===== config.mk =====
export PLATFORM = asap7
export DESIGN_NAME = best_d_seq
export DESIGN_NICKNAME = d
export VERILOG_FILES = /design/src/rtl/best_d_seq.sv
export SDC_FILE = /design/constraint.sdc
export NUM_CORES = 1
export LEC_CHECK = 0
export BUFFER_PORTS_ARGS = -buffer_cell BUFx4_ASAP7_75t_R
export CORE_MARGIN = 0.5
export CORE_UTILIZATION = 30
export CORNER = TC
export CTS_BUF_LIST = BUFx8_ASAP7_75t_R BUFx16f_ASAP7_75t_R
export CTS_CLUSTER_DIAMETER = 40
export DETAILED_ROUTE_END_ITERATION = 8
export PLACE_DENSITY = 0.45
export SETUP_SLACK_MARGIN = 50.0
export SLEW_MARGIN = 20
export SYNTH_ARGS = -nofsm -noshare
export SYNTH_HDL_FRONTEND = slang
export SYNTH_SLANG_ARGS = --single-unit

===== constraint.sdc =====
# times in ps, capacitances in fF
create_clock -name clk -period 490 [get_ports clk]
set_clock_uncertainty 5 [all_clocks]
set_input_delay 98 -clock clk [delete_from_list [all_inputs] [get_ports clk]]
set_output_delay 98 -clock clk [all_outputs]
set_load 2 [all_outputs]

===== src/rtl/best_d_seq.sv =====
// -----------------------------------------------------------------------------
// best_d_seq
//
// Chooses the split parameter d = 2^u for the constant-weight encoder.
// A request (n, t) is accepted with a valid/ready handshake. t is mapped to a
// small integer theta, p = n * theta is formed by a serial shift-add multiply
// (one theta bit per cycle), q = p >> FRAC is taken, and u is the smallest
// value in [U_MIN, U_MAX] with q <= 2^u. If q exceeds 2^U_MAX then u is clamped
// to U_MAX and sat is raised. The result is held until the consumer takes it.
//
// Ports
//   clk        rising-edge clock
//   rst_n      asynchronous active-low reset
//   in_valid   request valid
//   in_ready   block can accept a request (high exactly when idle)
//   n          code length parameter, unsigned, N_W bits
//   t          error-weight parameter, unsigned, T_W bits
//   out_valid  result valid; held until out_ready
//   out_ready  consumer accepts the result
//   d          2^u, D_W bits
//   u          log2 of d, U_W bits
//   sat        q exceeded 2^U_MAX and u was clamped
// -----------------------------------------------------------------------------
module best_d_seq #(
    parameter int N_W     = 11,
    parameter int T_W     = 6,
    parameter int THETA_W = 5,
    parameter int FRAC    = 5,
    parameter int U_MIN   = 2,
    parameter int U_MAX   = 9,
    parameter int U_W     = 4,
    localparam int D_W    = U_MAX + 1
) (
    input  logic           clk,
    input  logic           rst_n,
    input  logic           in_valid,
    output logic           in_ready,
    input  logic [N_W-1:0] n,
    input  logic [T_W-1:0] t,
    output logic           out_valid,
    input  logic           out_ready,
    output logic [D_W-1:0] d,
    output logic [U_W-1:0] u,
    output logic           sat
);

    // Product accumulator is wide enough for n * (2^THETA_W - 1): no overflow.
    localparam int ACC_W = N_W + THETA_W;
    // Width of q after dropping the fractional bits.
    localparam int Q_W   = ACC_W - FRAC;
    // Compare width: must hold both every q and 2^U_MAX without truncation.
    localparam int CMP_W = (Q_W > U_MAX + 2) ? Q_W : U_MAX + 2;
    localparam int CNT_W = (THETA_W > 1) ? $clog2(THETA_W) : 1;
    localparam logic [CNT_W-1:0] CNT_LAST = CNT_W'(THETA_W - 1);

    typedef enum logic [1:0] {
        S_IDLE,
        S_MUL,
        S_ENC,
        S_DONE
    } state_t;

    state_t               state_q,     state_d;
    logic [ACC_W-1:0]     acc_q,       acc_d;
    logic [CNT_W-1:0]     cnt_q,       cnt_d;
    logic [N_W-1:0]       n_q,         n_d;
    logic [THETA_W-1:0]   theta_q,     theta_d;
    logic [D_W-1:0]       d_q,         d_d;
    logic [U_W-1:0]       u_q,         u_d;
    logic                 sat_q,       sat_d;
    logic                 out_valid_q, out_valid_d;

    // -------------------------------------------------------------------------
    // theta lookup. Small t means few errors, so the split can be coarser
    // (larger theta); t of 22 and above collapses the product to zero.
    // -------------------------------------------------------------------------
    function automatic logic [THETA_W-1:0] theta_of(input logic [T_W-1:0] tv);
        logic [31:0] tw;
        logic [31:0] th;
        tw = 32'(tv);
        if (tw >= 32'd22)      th = 32'd0;
        else if (tw >= 32'd11) th = 32'd1;
        else if (tw >= 32'd8)  th = 32'd2;
        else if (tw >= 32'd6)  th = 32'd3;
        else if (tw == 32'd5)  th = 32'd4;
        else if (tw == 32'd4)  th = 32'd5;
        else if (tw == 32'd3)  th = 32'd6;
        else if (tw == 32'd2)  th = 32'd9;
        else                   th = 32'd16;
        return THETA_W'(th);
    endfunction

    // -------------------------------------------------------------------------
    // Ceiling-log2 with clamping. One comparator per candidate u checks
    // q <= 2^u at full width; the smallest passing candidate wins. Exact
    // powers of two therefore map to their own exponent, not the next one.
    // -------------------------------------------------------------------------
    logic [CMP_W-1:0]     q_ext;
    logic [U_MAX:U_MIN]   fits;
    logic [U_W-1:0]       u_sel;
    logic                 sat_sel;

    assign q_ext = CMP_W'(acc_q[ACC_W-1:FRAC]);

    generate
        for (genvar gi = U_MIN; gi <= U_MAX; gi++) begin : g_fit
            assign fits[gi] = (q_ext <= (CMP_W'(1) << gi));
        end
    endgenerate

    always_comb begin
        // Nothing fits means q > 2^U_MAX: clamp and flag.
        u_sel   = U_W'(U_MAX);
        sat_sel = 1'b1;
        for (int i = U_MAX; i >= U_MIN; i--) begin
            if (fits[i]) begin
                u_sel   = U_W'(i);
                sat_sel = 1'b0;
            end
        end
    end

    // -------------------------------------------------------------------------
    // Next-state logic
    // -------------------------------------------------------------------------
    always_comb begin
        state_d     = state_q;
        acc_d       = acc_q;
        cnt_d       = cnt_q;
        n_d         = n_q;
        theta_d     = theta_q;
        d_d         = d_q;
        u_d         = u_q;
        sat_d       = sat_q;
        out_valid_d = out_valid_q;

        unique case (state_q)
            S_IDLE: begin
                if (in_valid) begin
                    n_d     = n;
                    theta_d = theta_of(t);
                    acc_d   = '0;
                    cnt_d   = '0;
                    state_d = S_MUL;
                end
            end

            S_MUL: begin
                // One theta bit per cycle, LSB first; the partial product for
                // bit cnt is n shifted into that bit's weight.
                if (theta_q[cnt_q]) begin
                    acc_d = acc_q + (ACC_W'(n_q) << cnt_q);
                end
                cnt_d = cnt_q + CNT_W'(1);
                if (cnt_q == CNT_LAST) begin
                    state_d = S_ENC;
                end
            end

            S_ENC: begin
                u_d         = u_sel;
                d_d         = D_W'(1) << u_sel;
                sat_d       = sat_sel;
                out_valid_d = 1'b1;
                state_d     = S_DONE;
            end

            S_DONE: begin
                // d/u/sat are not cleared here; they stay until the next ENC.
                if (out_ready) begin
                    out_valid_d = 1'b0;
                    state_d     = S_IDLE;
                end
            end

            default: begin
                state_d = S_IDLE;
            end
        endcase
    end

    // -------------------------------------------------------------------------
    // State registers
    // -------------------------------------------------------------------------
    always_ff @(posedge clk or negedge rst_n) begin
        if (!rst_n) begin
            state_q     <= S_IDLE;
            acc_q       <= '0;
            cnt_q       <= '0;
            n_q         <= '0;
            theta_q     <= '0;
            d_q         <= '0;
            u_q         <= '0;
            sat_q       <= 1'b0;
            out_valid_q <= 1'b0;
        end else begin
            state_q     <= state_d;
            acc_q       <= acc_d;
            cnt_q       <= cnt_d;
            n_q         <= n_d;
            theta_q     <= theta_d;
            d_q         <= d_d;
            u_q         <= u_d;
            sat_q       <= sat_d;
            out_valid_q <= out_valid_d;
        end
    end

    // Ready is purely a function of state so it is also high during reset.
    assign in_ready  = (state_q == S_IDLE);
    assign out_valid = out_valid_q;
    assign d         = d_q;
    assign u         = u_q;
    assign sat       = sat_q;

endmodule


==> results of run 1 <==
## cell usage in the layout, fill, tap and decap left out, types with 8 or more instances in the layout
cell type and count:
DFFASRHQNx1 51, TIEHIx1 51, AO21x1 46, INVx1 45
BUFx4 35, AND2x2 33, NAND2x1 30, OAI21x1 27
AND3x1 19, NOR2x1 18, BUFx3 18, OR3x1 17
OA211x2 15, AOI21x1 15, OA21x2 15, XNOR2x2 13
MAJx2 9, OR4x1 8
## worst max-delay path: stages, from the launching register on
cell and delay, ps:
DFFASRHQNx1 61, BUFx3 26, NAND2x1 9, OA211x2 39
AND2x2 24, FAx1 34, AO31x2 34, AO211x2 27
AND4x1 34, AOI221x1 25, AO21x2 34, XNOR2x1 24
OA211x2 35, AOI21x1 13
## state kept, by name, indices dropped and copies added, names as in the netlist
register and cells:
sat 1, d 8, theta_q 5, n_q 11
acc_q 16, u 4, out_valid 1, cnt_q 3
state_q 2
## report_power, final
| part | internal, W | switching (W) | total (W) |
|---|---|---|---|
| sequential | 0.000186 | 0.0000603 | 0.000247 |
| clock | 0.0000393 | 0.0000504 | 0.0000897 |
| combinational | 0.000429 | 0.000464 | 0.000893 |
## logic make-up after synthesis
group	count (synthesis)	share of synthesized area (%)
AO/OA/AOI/OAI	162	31.7
buffers and inverters	77	7.24
flip-flops	51	31.6
AND/OR/NAND/NOR	150	22.9
XOR/XNOR	16	4.22
adder cells (fa/ha/maj)	10	2.26
other	2	0.143
## routing by layer
layer  up-vias  GRT usage, %  share of wire (%)
M1        1765             -                  -
M2        2544          16.7                 43
M3         134          14.8                 51
M4          23          1.56                4.6
M5           0          1.11                1.4
M6           0             0                  0
M7           -             0                  0
## layout make-up
cell class / count / area share, %
timing repair buffer: 55 / 7.63
inverter: 49 / 3.15
tie: 53 / 3.27
multi-input combinational: 338 / 52.7
clock buffer: 5 / 1.23
clock inverter: 3 / 0.473
tap: 104 / 4.28
sequential: 51 / 27.3
## through the flow
stage | total power (W) | util [%]
after floorplan | 0.00102 | -
after global placement | 0.00112 | 34.5
after detailed placement | 0.00113 | 34.5
after CTS | 0.00122 | 35.2
after global routing | 0.00129 | 35.6
final | 0.00123 | 35.6
## path summary, 6_finish.rpt
check	from	end	slack (ps)	depth (start not counted)
max in group asynchronous	rst_n	state_q[1]$_DFFE_PN0P_	383	1
worst max register to register	cnt_q[0]$_DFFE_PN0P_	acc_q[12]$_DFFE_PN0P_	46	13
worst min-delay path	d[3]$_DFFE_PN0P_	d[3]$_DFFE_PN0P_	51	1
worst max-delay path	cnt_q[0]$_DFFE_PN0P_	acc_q[12]$_DFFE_PN0P_	46	13
min in group asynchronous	rst_n	acc_q[3]$_DFFE_PN0P_	63	1
worst min register to register	d[3]$_DFFE_PN0P_	d[3]$_DFFE_PN0P_	51	1
## repair_timing
item | CTS | global route
resized for setup | 1 | 4
hold buffers | 0 | 0
pin swaps | 4 | 5
endpoints found under the setup margin | 5 | 6
setup buffers | 2 | 6
==> flow_summary_export.csv, run 1 <==
group,metric,value,unit
finish,syn_to_final_growth,15.8,%
placed_design,placed_cells,642,
global_routing,grt_pass1_vias,4156,
yosys,ys_seq_area_share,31.6,%
clocking,cts_root_buffer,"BUFx8",
yosys,synthTopCellsByArea,"DFFASRHQNx1 32%, AO21x1 6.6%, OAI21x1 5.1%, AND2x2 4.7%, NAND2x1 4.3%",
setup_path,critPathMaxFanout,6,
placed_design,dpl_cell_area,68.8,sq um
yosys,yosysTopAreaCellShare,31.6,%
detailed_routing,drc_errors,0,
yosys,synthArstFlopShare,100,%
finish,seqCellArea,19.3,sq um
outcome,status,"complete, no violations",
placed_design,dp_hpwl,993,um
detailed_routing,ant_nets,0,
detailed_routing,dr_wl_m4,60,um
timing,hold_slack,50.9,ps
finish,finalNonFillerCells,658,
floorplanning,core,199,sq um
finish,design_area,70.9,sq um
placed_design,preCtsSetupSlack,33.0,ps
timing,slew_viol_final,0,
yosys,syn_inst,468,
setup_path,worst_ep_required_time,518,ps
detailed_routing,wl_per_cell,2.00,um
yosys,ys_top_cells_by_count,"51 x DFFASRHQNx1, 47 x INVx1, 46 x AO21x1",
timing,min_period,444,ps
detailed_routing,num_vias,4466,
setup_path,crit_type,"reg2reg",
yosys,synth_most_common_cell,"DFFASRHQNx1",
timing,period_share,90.6,%
setup_path,critPathCaptureType,"register",
global_routing,grt_max_degree,52,
setup_path,startpoint_type,"register",
clocking,clkSinkCount,51,
yosys,synth_ff_type,"DFFASRHQNx1",
finish,fill_cells,1025,
placed_design,place_congestion,0.543,
finish,drive_gt1_share,31.4,%
finish,antenna_cells,0,
yosys,synth_area_leader_cell,"DFFASRHQNx1",
clocking,numCtsBuffers,5,
yosys,synth_warnings,1,
timing,finalSetupViolations,0,
clocking,clockBufferDepth,2,
detailed_routing,first_iter_violations,93,
floorplanning,die_x,15.3,um
yosys,avgSynthCellArea,0.131,sq um
floorplanning,ios,38,
clocking,cts_htree_levels,2,
clocking,clkTransAtPathRegs,21,ps
worst_hold_path,hp-class,"reg2reg",
finish,multiInputGateArea,37.4,sq um
setup_path,worstPathArrival,472,ps
finish,num-nets-final,575,
run,max-cap-violations,0,
yosys,ys_types,44,
floorplanning,dieArea,234,sq um
yosys,ys_ff_latch,51,
power,irDropWorstVdd,3.19,mV
power,powerDensity,17300,mW/mm^2
detailed_routing,drt_wl_total,1310,um
floorplanning,die_h,15.3,um
timing,relSlewSlack,33.7,%
clocking,cts_tree,"done",
detailed_routing,vias_per_cell,6.79,
global_routing,grt_pass1_wl,2100,um
timing,setup_tns,0,ps
power,total_leakage_power,50.0,nW
timing,fin_ws,46.2,ps
timing,finalHoldViolations,0,
yosys,synth_area,61.2,sq um
timing,tightestPinTransition,212,ps
global_routing,global_route.overflow_total,0,
detailed_routing,drt-pass1-iter-count,4,
timing,fmax,2.25,GHz
detailed_routing,wl_m3,676,um
timing,rsz0062_at_grt,"true",
detailed_routing,wirelength_m2,559,um
placed_design,port_buffers,35,
clocking,clkLatencyLatePin,52,ps
floorplanning,initial_core_util,30.7,%
global_routing,grt_usage,7.07,%
floorplanning,rows,52,
No activity file was read; power rests on OpenSTA's default activity.
==> run 2, diff against run 1 <==
--- a/config.mk
+++ b/config.mk
@@ -5,6 +5,7 @@
 export SDC_FILE = /design/constraint.sdc
 export NUM_CORES = 1
 export LEC_CHECK = 0
+export ABC_AREA = 1
 export BUFFER_PORTS_ARGS = -buffer_cell BUFx4_ASAP7_75t_R
 export CORE_MARGIN = 0.5
 export CORE_UTILIZATION = 30
==> run 2 against run 1 <==
Sequential power is 11% higher. Combinational power is 23% higher. Final cell count is 25% higher. Wire length is 23% higher. Critical path depth stayed put. Area after synthesis is 23% higher. Cell area is 17% higher. Synthesized cell count is 37% higher. Register-to-register slack better by 13 ps. Core utilization is 1.8 points lower. Total power is 18% higher. Critical path type unchanged. Highest routed layer unchanged.
==> flow_summary_export.csv, run 2 <==
group,metric,value,unit
timing,setup_tns,0,ps
finish,drive_gt1_share,16.5,%
detailed_routing,dr_wl_m4,53,um
detailed_routing,drt-pass1-iter-count,3,
yosys,synth_compound_area_share,31.8,%
setup_path,regToRegEndpoint,"acc_q[15]$_DFFE_PN0P_",
yosys,synth_warnings,1,
clocking,cts_htree_levels,2,
yosys,ys_top_cells_by_count,"97 x INVx1, 76 x AOI21x1, 72 x NAND2x1, 72 x OAI21x1, 67 x NOR2x1",
worst_hold_path,holdPathEnd,"sat$_DFFE_PN0P_",
worst_hold_path,hp-start,"sat$_DFFE_PN0P_",
yosys,synth_comb_area_leader,"compound AO/OA/AOI/OAI gates",
setup_path,critPathCaptureType,"register",
detailed_routing,vias_per_cell,6.34,
setup_path,r2r_start,"cnt_q[0]$_DFFE_PN0P_",
run,max-cap-violations,0,
detailed_routing,first_iter_violations,63,
yosys,ys_ff_latch,51,
yosys,synthArstFlopShare,100,%
timing,tightestPinTransition,141,ps
detailed_routing,num_vias,5230,
detailed_routing,wl_per_cell,1.95,um
finish,seqCellArea,19.3,sq um
yosys,synth_most_common_cell,"INVx1",
finish,final_cell_mix,"97 x INVx1, 76 x AOI21x1, 72 x OAI21x1",
timing,period_share,87.8,%
detailed_routing,wirelength_m2,697,um
clocking,cts_tree,"done",
timing,fmax,2.32,GHz
global_routing,grt_usage,7.25,%
timing,hold_slack,50.7,ps
clocking,clockBufferDepth,2,
detailed_routing,wl_m3,844,um
clocking,cts_root_buffer,"BUFx8",
setup_path,crit_type,"reg2reg",
detailed_routing,drt_wl_total,1610,um
placed_design,place_congestion,0.567,
yosys,synthTopCellsByArea,"DFFASRHQNx1 26%, AOI21x1 12%, OAI21x1 11%, NAND2x1 8.4%, NOR2x1 7.8%",
floorplanning,rows,58,
timing,finalHoldViolations,0,
yosys,ys_types,39,
floorplanning,dieArea,283,sq um
floorplanning,initial_core_util,30.4,%
yosys,ys_seq_area_share,25.7,%
placed_design,dp_hpwl,1320,um
clocking,ctsResizeCount,0,
yosys,avgSynthCellArea,0.118,sq um
finish,num-nets-final,731,
timing,finalSetupViolations,0,
global_routing,global_route.overflow_total,0,
yosys,syn_inst,639,
power,irDropWorstVdd,3.27,mV
timing,rsz0062_at_grt,"false",
outcome,status,"complete, no violations",
placed_design,port_buffers,35,
setup_path,ff2ff_path_depth,13,
worst_hold_path,holdPathStages,1,
finish,largest_reg_flops,16,
power,powerDensity,17500,mW/mm^2
power,total_leakage_power,56.9,nW
timing,slew_viol_final,0,
yosys,synth-simple-area-share,30.0,%
yosys,synthXorXnorAreaFrac,0.854,%
global_routing,grt_max_degree,52,
finish,multiInputGateArea,47.4,sq um
global_routing,grt_pass1_vias,4974,
timing,relSlewSlack,56.1,%
floorplanning,core,247,sq um
floorplanning,die_h,16.8,um
floorplanning,die_x,16.8,um
yosys,yosysTopAreaCellShare,25.7,%
setup_path,r2r_setup_slack,60,ps
clocking,cts_hold_buf,0,
clocking,post-cts-setup-buffers,0,
setup_path,startpoint_type,"register",
floorplanning,ios,38,
detailed_routing,ant_nets,0,
setup_path,worstPathArrival,458,ps
yosys,synth_area,75.1,sq um
finish,regMostFlops,"acc_q",
detailed_routing,drc_errors,0,
yosys,synth_area_leader_cell,"DFFASRHQNx1",
yosys,yosys.area_share.adder,0.272,%
setup_path,worst_ep_required_time,518,ps
clocking,clkTransAtPathRegs,21,ps
finish,antenna_cells,0,
global_routing,grt_pass1_wl,2600,um
yosys,synth_ff_type,"DFFASRHQNx1",
finish,mostFrequentLayoutCell,"INVx1",
clocking,numCtsBuffers,5,
timing,min_period,430,ps
setup_path,critPathMaxFanout,28,
clocking,clkLatencyLatePin,52,ps
worst_hold_path,hp-class,"reg2reg",
clocking,clkSinkCount,51,
finish,syn_to_final_growth,10.9,%
finish,fill_cells,1280,
==> run 2: cell types whose count changed after synthesis, sizes merged, moves of 45 or more <==
cell   previous run  this run
AOI21            15        76
INV              49       109
NOR2             18        76
NAND2            30        78
OAI21            27        72
==> run 2: worst max-delay path, cell delays in order (launching register included) <==
cell and delay (ps):
DFFASRHQNx1 68, BUFx12 42, CKINVDCx8 29, NOR2x1 25, OAI21x1 22, AOI21x1 14, OAI21x1 34, NAND2x1 23
NAND2x1 19, OAI21x1 22, AOI21x1 31, OAI21x1 19, AND2x2 25, OAI21x1 11
==> run 2: where the power goes <==
part | leakage [nW] | internal, W | total (W) | switching, W
Combinational | 47.1 | 0.000393 | 0.00110 | 0.000710
Clock | 1.37 | 0.0000369 | 0.0000798 | 0.0000430
Sequential | 8.44 | 0.000194 | 0.000273 | 0.0000786
==> run 2: layer usage <==
metal,vias to the layer above,share of wire (%),global-route usage (%)
M1,2151,-,-
M2,2941,43,17.4
M3,122,52,15.3
M4,16,3.3,1.34
M5,0,0.99,0.921
M6,0,0,0
M7,-,0,0
==> run 2: logic make-up (layout without fill, tap and decap cells) <==
group,count (synthesis),after routing
xor+xnor,4,4
flops,51,51
simple gates,228,228
buf+inv,140,159
other cells,2,53
fa+ha+maj,1,1
compound gates,213,213
==> run 2: worst max-delay path by stage <==
stage | cells after the start | to | start
after floorplan | 13 | acc_q[6]$_DFFE_PN0P_ | cnt_q[2]$_DFFE_PN0P_
after global placement | 15 | acc_q[14]$_DFFE_PN0P_ | cnt_q[0]$_DFFE_PN0P_
after global routing | 15 | acc_q[14]$_DFFE_PN0P_ | cnt_q[0]$_DFFE_PN0P_
final | 13 | acc_q[15]$_DFFE_PN0P_ | cnt_q[0]$_DFFE_PN0P_
after CTS | 15 | acc_q[14]$_DFFE_PN0P_ | cnt_q[0]$_DFFE_PN0P_
after detailed placement | 15 | acc_q[14]$_DFFE_PN0P_ | cnt_q[0]$_DFFE_PN0P_
==> run 2: cell type report <==
cell class	instances	share of cell area (%)
flip-flops and latches	51	23.2
clock inverters	2	0.193
tie cells	53	2.78
clock buffers	5	1.05
inverters	109	6.27
repair buffers	43	5.45
multi-input cells	446	57.0
well taps	116	4.06
==> run 2: through the flow <==
| step | utilization (%) | total power (W) | area [sq um] | cells | setup slack (ps) |
|---|---|---|---|---|---|
| 6_report | 33.7 | 0.00146 | 83.3 | 825 | 59.7 |
| 5_1_grt | 33.7 | 0.00153 | 83.3 | 825 | 46.5 |
| 4_1_cts | 33.5 | 0.00146 | 82.8 | 825 | 55.0 |
| 3_5_place_dp | 33.1 | 0.00138 | 81.7 | 818 | 54.0 |
| 3_3_place_gp | 33.1 | 0.00138 | 81.7 | 818 | 62.8 |
| 2_1_floorplan | - | 0.00127 | 77.3 | 690 | 101 |
==> run 3, diff against run 2 <==
--- a/config.mk
+++ b/config.mk
@@ -7,6 +7,7 @@
 export LEC_CHECK = 0
 export ABC_AREA = 1
 export BUFFER_PORTS_ARGS = -buffer_cell BUFx4_ASAP7_75t_R
+export CORE_ASPECT_RATIO = 0.8
 export CORE_MARGIN = 0.5
 export CORE_UTILIZATION = 30
 export CORNER = TC
==> run 3 against run 2 <==
Via count up 3.3%. Highest routed layer unchanged. Count of clock-buffer cells in the layout unchanged. Die area about the same. Hold slack improved by 0.11 ps.
==> flow_summary_export.csv, run 3 (synthesis gave the netlist of run 2 again) <==
group,metric,value,unit
clocking,clkTransAtPathRegs,20,ps
timing,finalSetupViolations,0,
floorplanning,core,247,sq um
timing,period_share,87.9,%
finish,fill_cells,1220,
finish,final_cell_mix,"97 x INVx1, 76 x AOI21x1, 72 x OAI21x1",
finish,largest_reg_flops,16,
finish,num-nets-final,740,
clocking,cts_htree_levels,2,
outcome,status,"complete, no violations",
detailed_routing,drc_errors,0,
detailed_routing,ant_nets,0,
clocking,clkSinkCount,51,
floorplanning,die_x,18.7,um
detailed_routing,vias_per_cell,6.57,
timing,tightestPinTransition,134,ps
setup_path,worstSetupStartpoint,"cnt_q[0]$_DFFE_PN0P_",
clocking,cts_root_buffer,"BUFx8",
power,p_total,0.00147,W
clocking,clkLatencyLatePin,51,ps
run,max-cap-violations,0,
setup_path,crit_chain,"BUFx10, NOR2x1, INVx1, AOI21x1, OAI21x1, AOI21x1, NOR2x1, NAND2x1, NOR2x1, NAND2x1, NOR2x1, OAI21x1, NAND2x1, OAI21x1",
finish,syn_to_final_growth,11.2,%
setup_path,ff2ff_path_depth,14,
finish,utilization,33.8,%
setup_path,regToRegEndpoint,"acc_q[14]$_DFFE_PN0P_",
timing,fmax,2.32,GHz
clocking,clockBufferDepth,2,
finish,antenna_cells,0,
detailed_routing,num_vias,5403,
timing,finalHoldViolations,0,
setup_path,worst_path_most_repeated_cell,"NOR2x1",
clocking,numCtsBuffers,5,
setup_path,max_stage_delay,72,ps
floorplanning,die_h,15.2,um
timing,rsz0062_at_grt,"true",
floorplanning,dieArea,283,sq um
timing,relSlewSlack,58.0,%
detailed_routing,drt_wl_total,1590,um
placed_design,port_buffers,35,
setup_path,startpoint_type,"register",
global_routing,global_route.overflow_total,0,
detailed_routing,wl_per_cell,1.93,um
setup_path,critPathMaxFanout,19,
setup_path,crit_family,"simple AND/OR/NAND/NOR gates",
global_routing,grt_max_degree,52,
placed_design,dp_hpwl,1280,um
timing,setup_tns,0,ps
finish,mostFrequentLayoutCell,"INVx1",
detailed_routing,drt-pass1-iter-count,2,
global_routing,grt_pass1_vias,4950,
setup_path,path_depth,14,
finish,regMostFlops,"acc_q",
timing,slew_viol_final,0,
global_routing,grt_pass1_wl,2500,um
setup_path,worstPathArrival,460,ps
timing,min_period,431,ps
setup_path,crit_type,"reg2reg",
setup_path,worst_ep_required_time,519,ps
detailed_routing,first_iter_violations,92,
power,total_leakage_power,57.9,nW
setup_path,r2r_setup_slack,59,ps
setup_path,r2r_start,"cnt_q[0]$_DFFE_PN0P_",
clocking,cts_hold_buf,0,
power,powerDensity,17600,mW/mm^2
setup_path,critPathBufInv,2,
setup_path,critPathCaptureType,"register",
setup_path,cp-endpoint,"acc_q[14]$_DFFE_PN0P_",
global_routing,grt_usage,7.00,%
setup_path,cp_slowest_cell,"DFFASRHQNx1",
power,irDropWorstVdd,3.33,mV
finish,drive_gt1_share,17.3,%
floorplanning,initial_core_util,30.4,%
floorplanning,ios,38,
worst_hold_path,hp-class,"reg2reg",
floorplanning,rows,52,
placed_design,place_congestion,0.597,
clocking,cts_tree,"done",
-- run 3: cell types whose count changed in the layout (fill, tap and decap cells not counted) --
cell and change:
BUFx12 -1, NAND2x1 +1, NOR2x1 +1, BUFx6f -1
NAND2x2 -1, INVx4 +1, NOR2x2 -1, CKINVDCx8 -1
BUFx3 +9, BUFx10 +1, CKINVDCx10 +1
-- run 3: through the flow --
step / worst slack, ps / hold WS, ps / std cells / instance area (sq um)
2_1_floorplan: 101 / 49.8 / 690 / 77.3
5_1_grt: 46.9 / 52.5 / 822 / 83.5
6_report: 59.4 / 50.8 / 822 / 83.5
4_1_cts: 51.1 / 51.1 / 815 / 82.5
3_3_place_gp: 55.7 / 51.2 / 808 / 81.5
3_5_place_dp: 48.5 / 51.5 / 808 / 81.5
-- run 3: cell type report --
type	count	area, sq um	share of cell area, %
clock buffer	5	0.875	1.05
tap	104	3.03	3.63
sequential	51	19.3	23.1
timing repair inverter	1	0.0583	0.0698
inverter	109	5.28	6.32
timing repair buffer	51	5.15	6.16
tie	53	2.32	2.78
clock inverter	2	0.160	0.192
multi-input combinational	446	47.3	56.7
-- run 3: layer usage --
metal	part of all wire, %	wire length [um]	track usage (%)	vias to the layer above
M3	47	752	13.5	186
M7	0	0	0	-
M6	0	0	0	0
M1	-	-	-	2169
M4	5.0	80	1.40	24
M2	46	735	18.2	3024
M5	1.0	16	0.999	0
-- run 3: worst min-delay path by stage --
| stage | startpoint | end | cells after the start |
|---|---|---|---|
| 2_1_floorplan | sat$_DFFE_PN0P_ | sat$_DFFE_PN0P_ | 1 |
| 3_3_place_gp | acc_q[1]$_DFFE_PN0P_ | acc_q[1]$_DFFE_PN0P_ | 1 |
| 3_5_place_dp | acc_q[1]$_DFFE_PN0P_ | acc_q[1]$_DFFE_PN0P_ | 1 |
| 4_1_cts | acc_q[1]$_DFFE_PN0P_ | acc_q[1]$_DFFE_PN0P_ | 1 |
| 5_1_grt | acc_q[3]$_DFFE_PN0P_ | acc_q[3]$_DFFE_PN0P_ | 1 |
| 6_report | acc_q[1]$_DFFE_PN0P_ | acc_q[1]$_DFFE_PN0P_ | 1 |
-- run 3: what timing repair did --
| item | 4_1_cts | 5_1_grt |
|---|---|---|
| gates resized for setup | 0 | 9 |
| setup buffers | 0 | 6 |
| endpoints found under the setup margin | 0 | 9 |
| hold endpoints to repair | 0 | 0 |
-- run 3: power by group --
group	internal, W	switching [W]	total [W]
sequential	0.000194	0.0000777	0.000272
clock	0.0000369	0.0000454	0.0000823
combinational	0.000405	0.000714	0.00112
total	0.000636	0.000837	0.00147
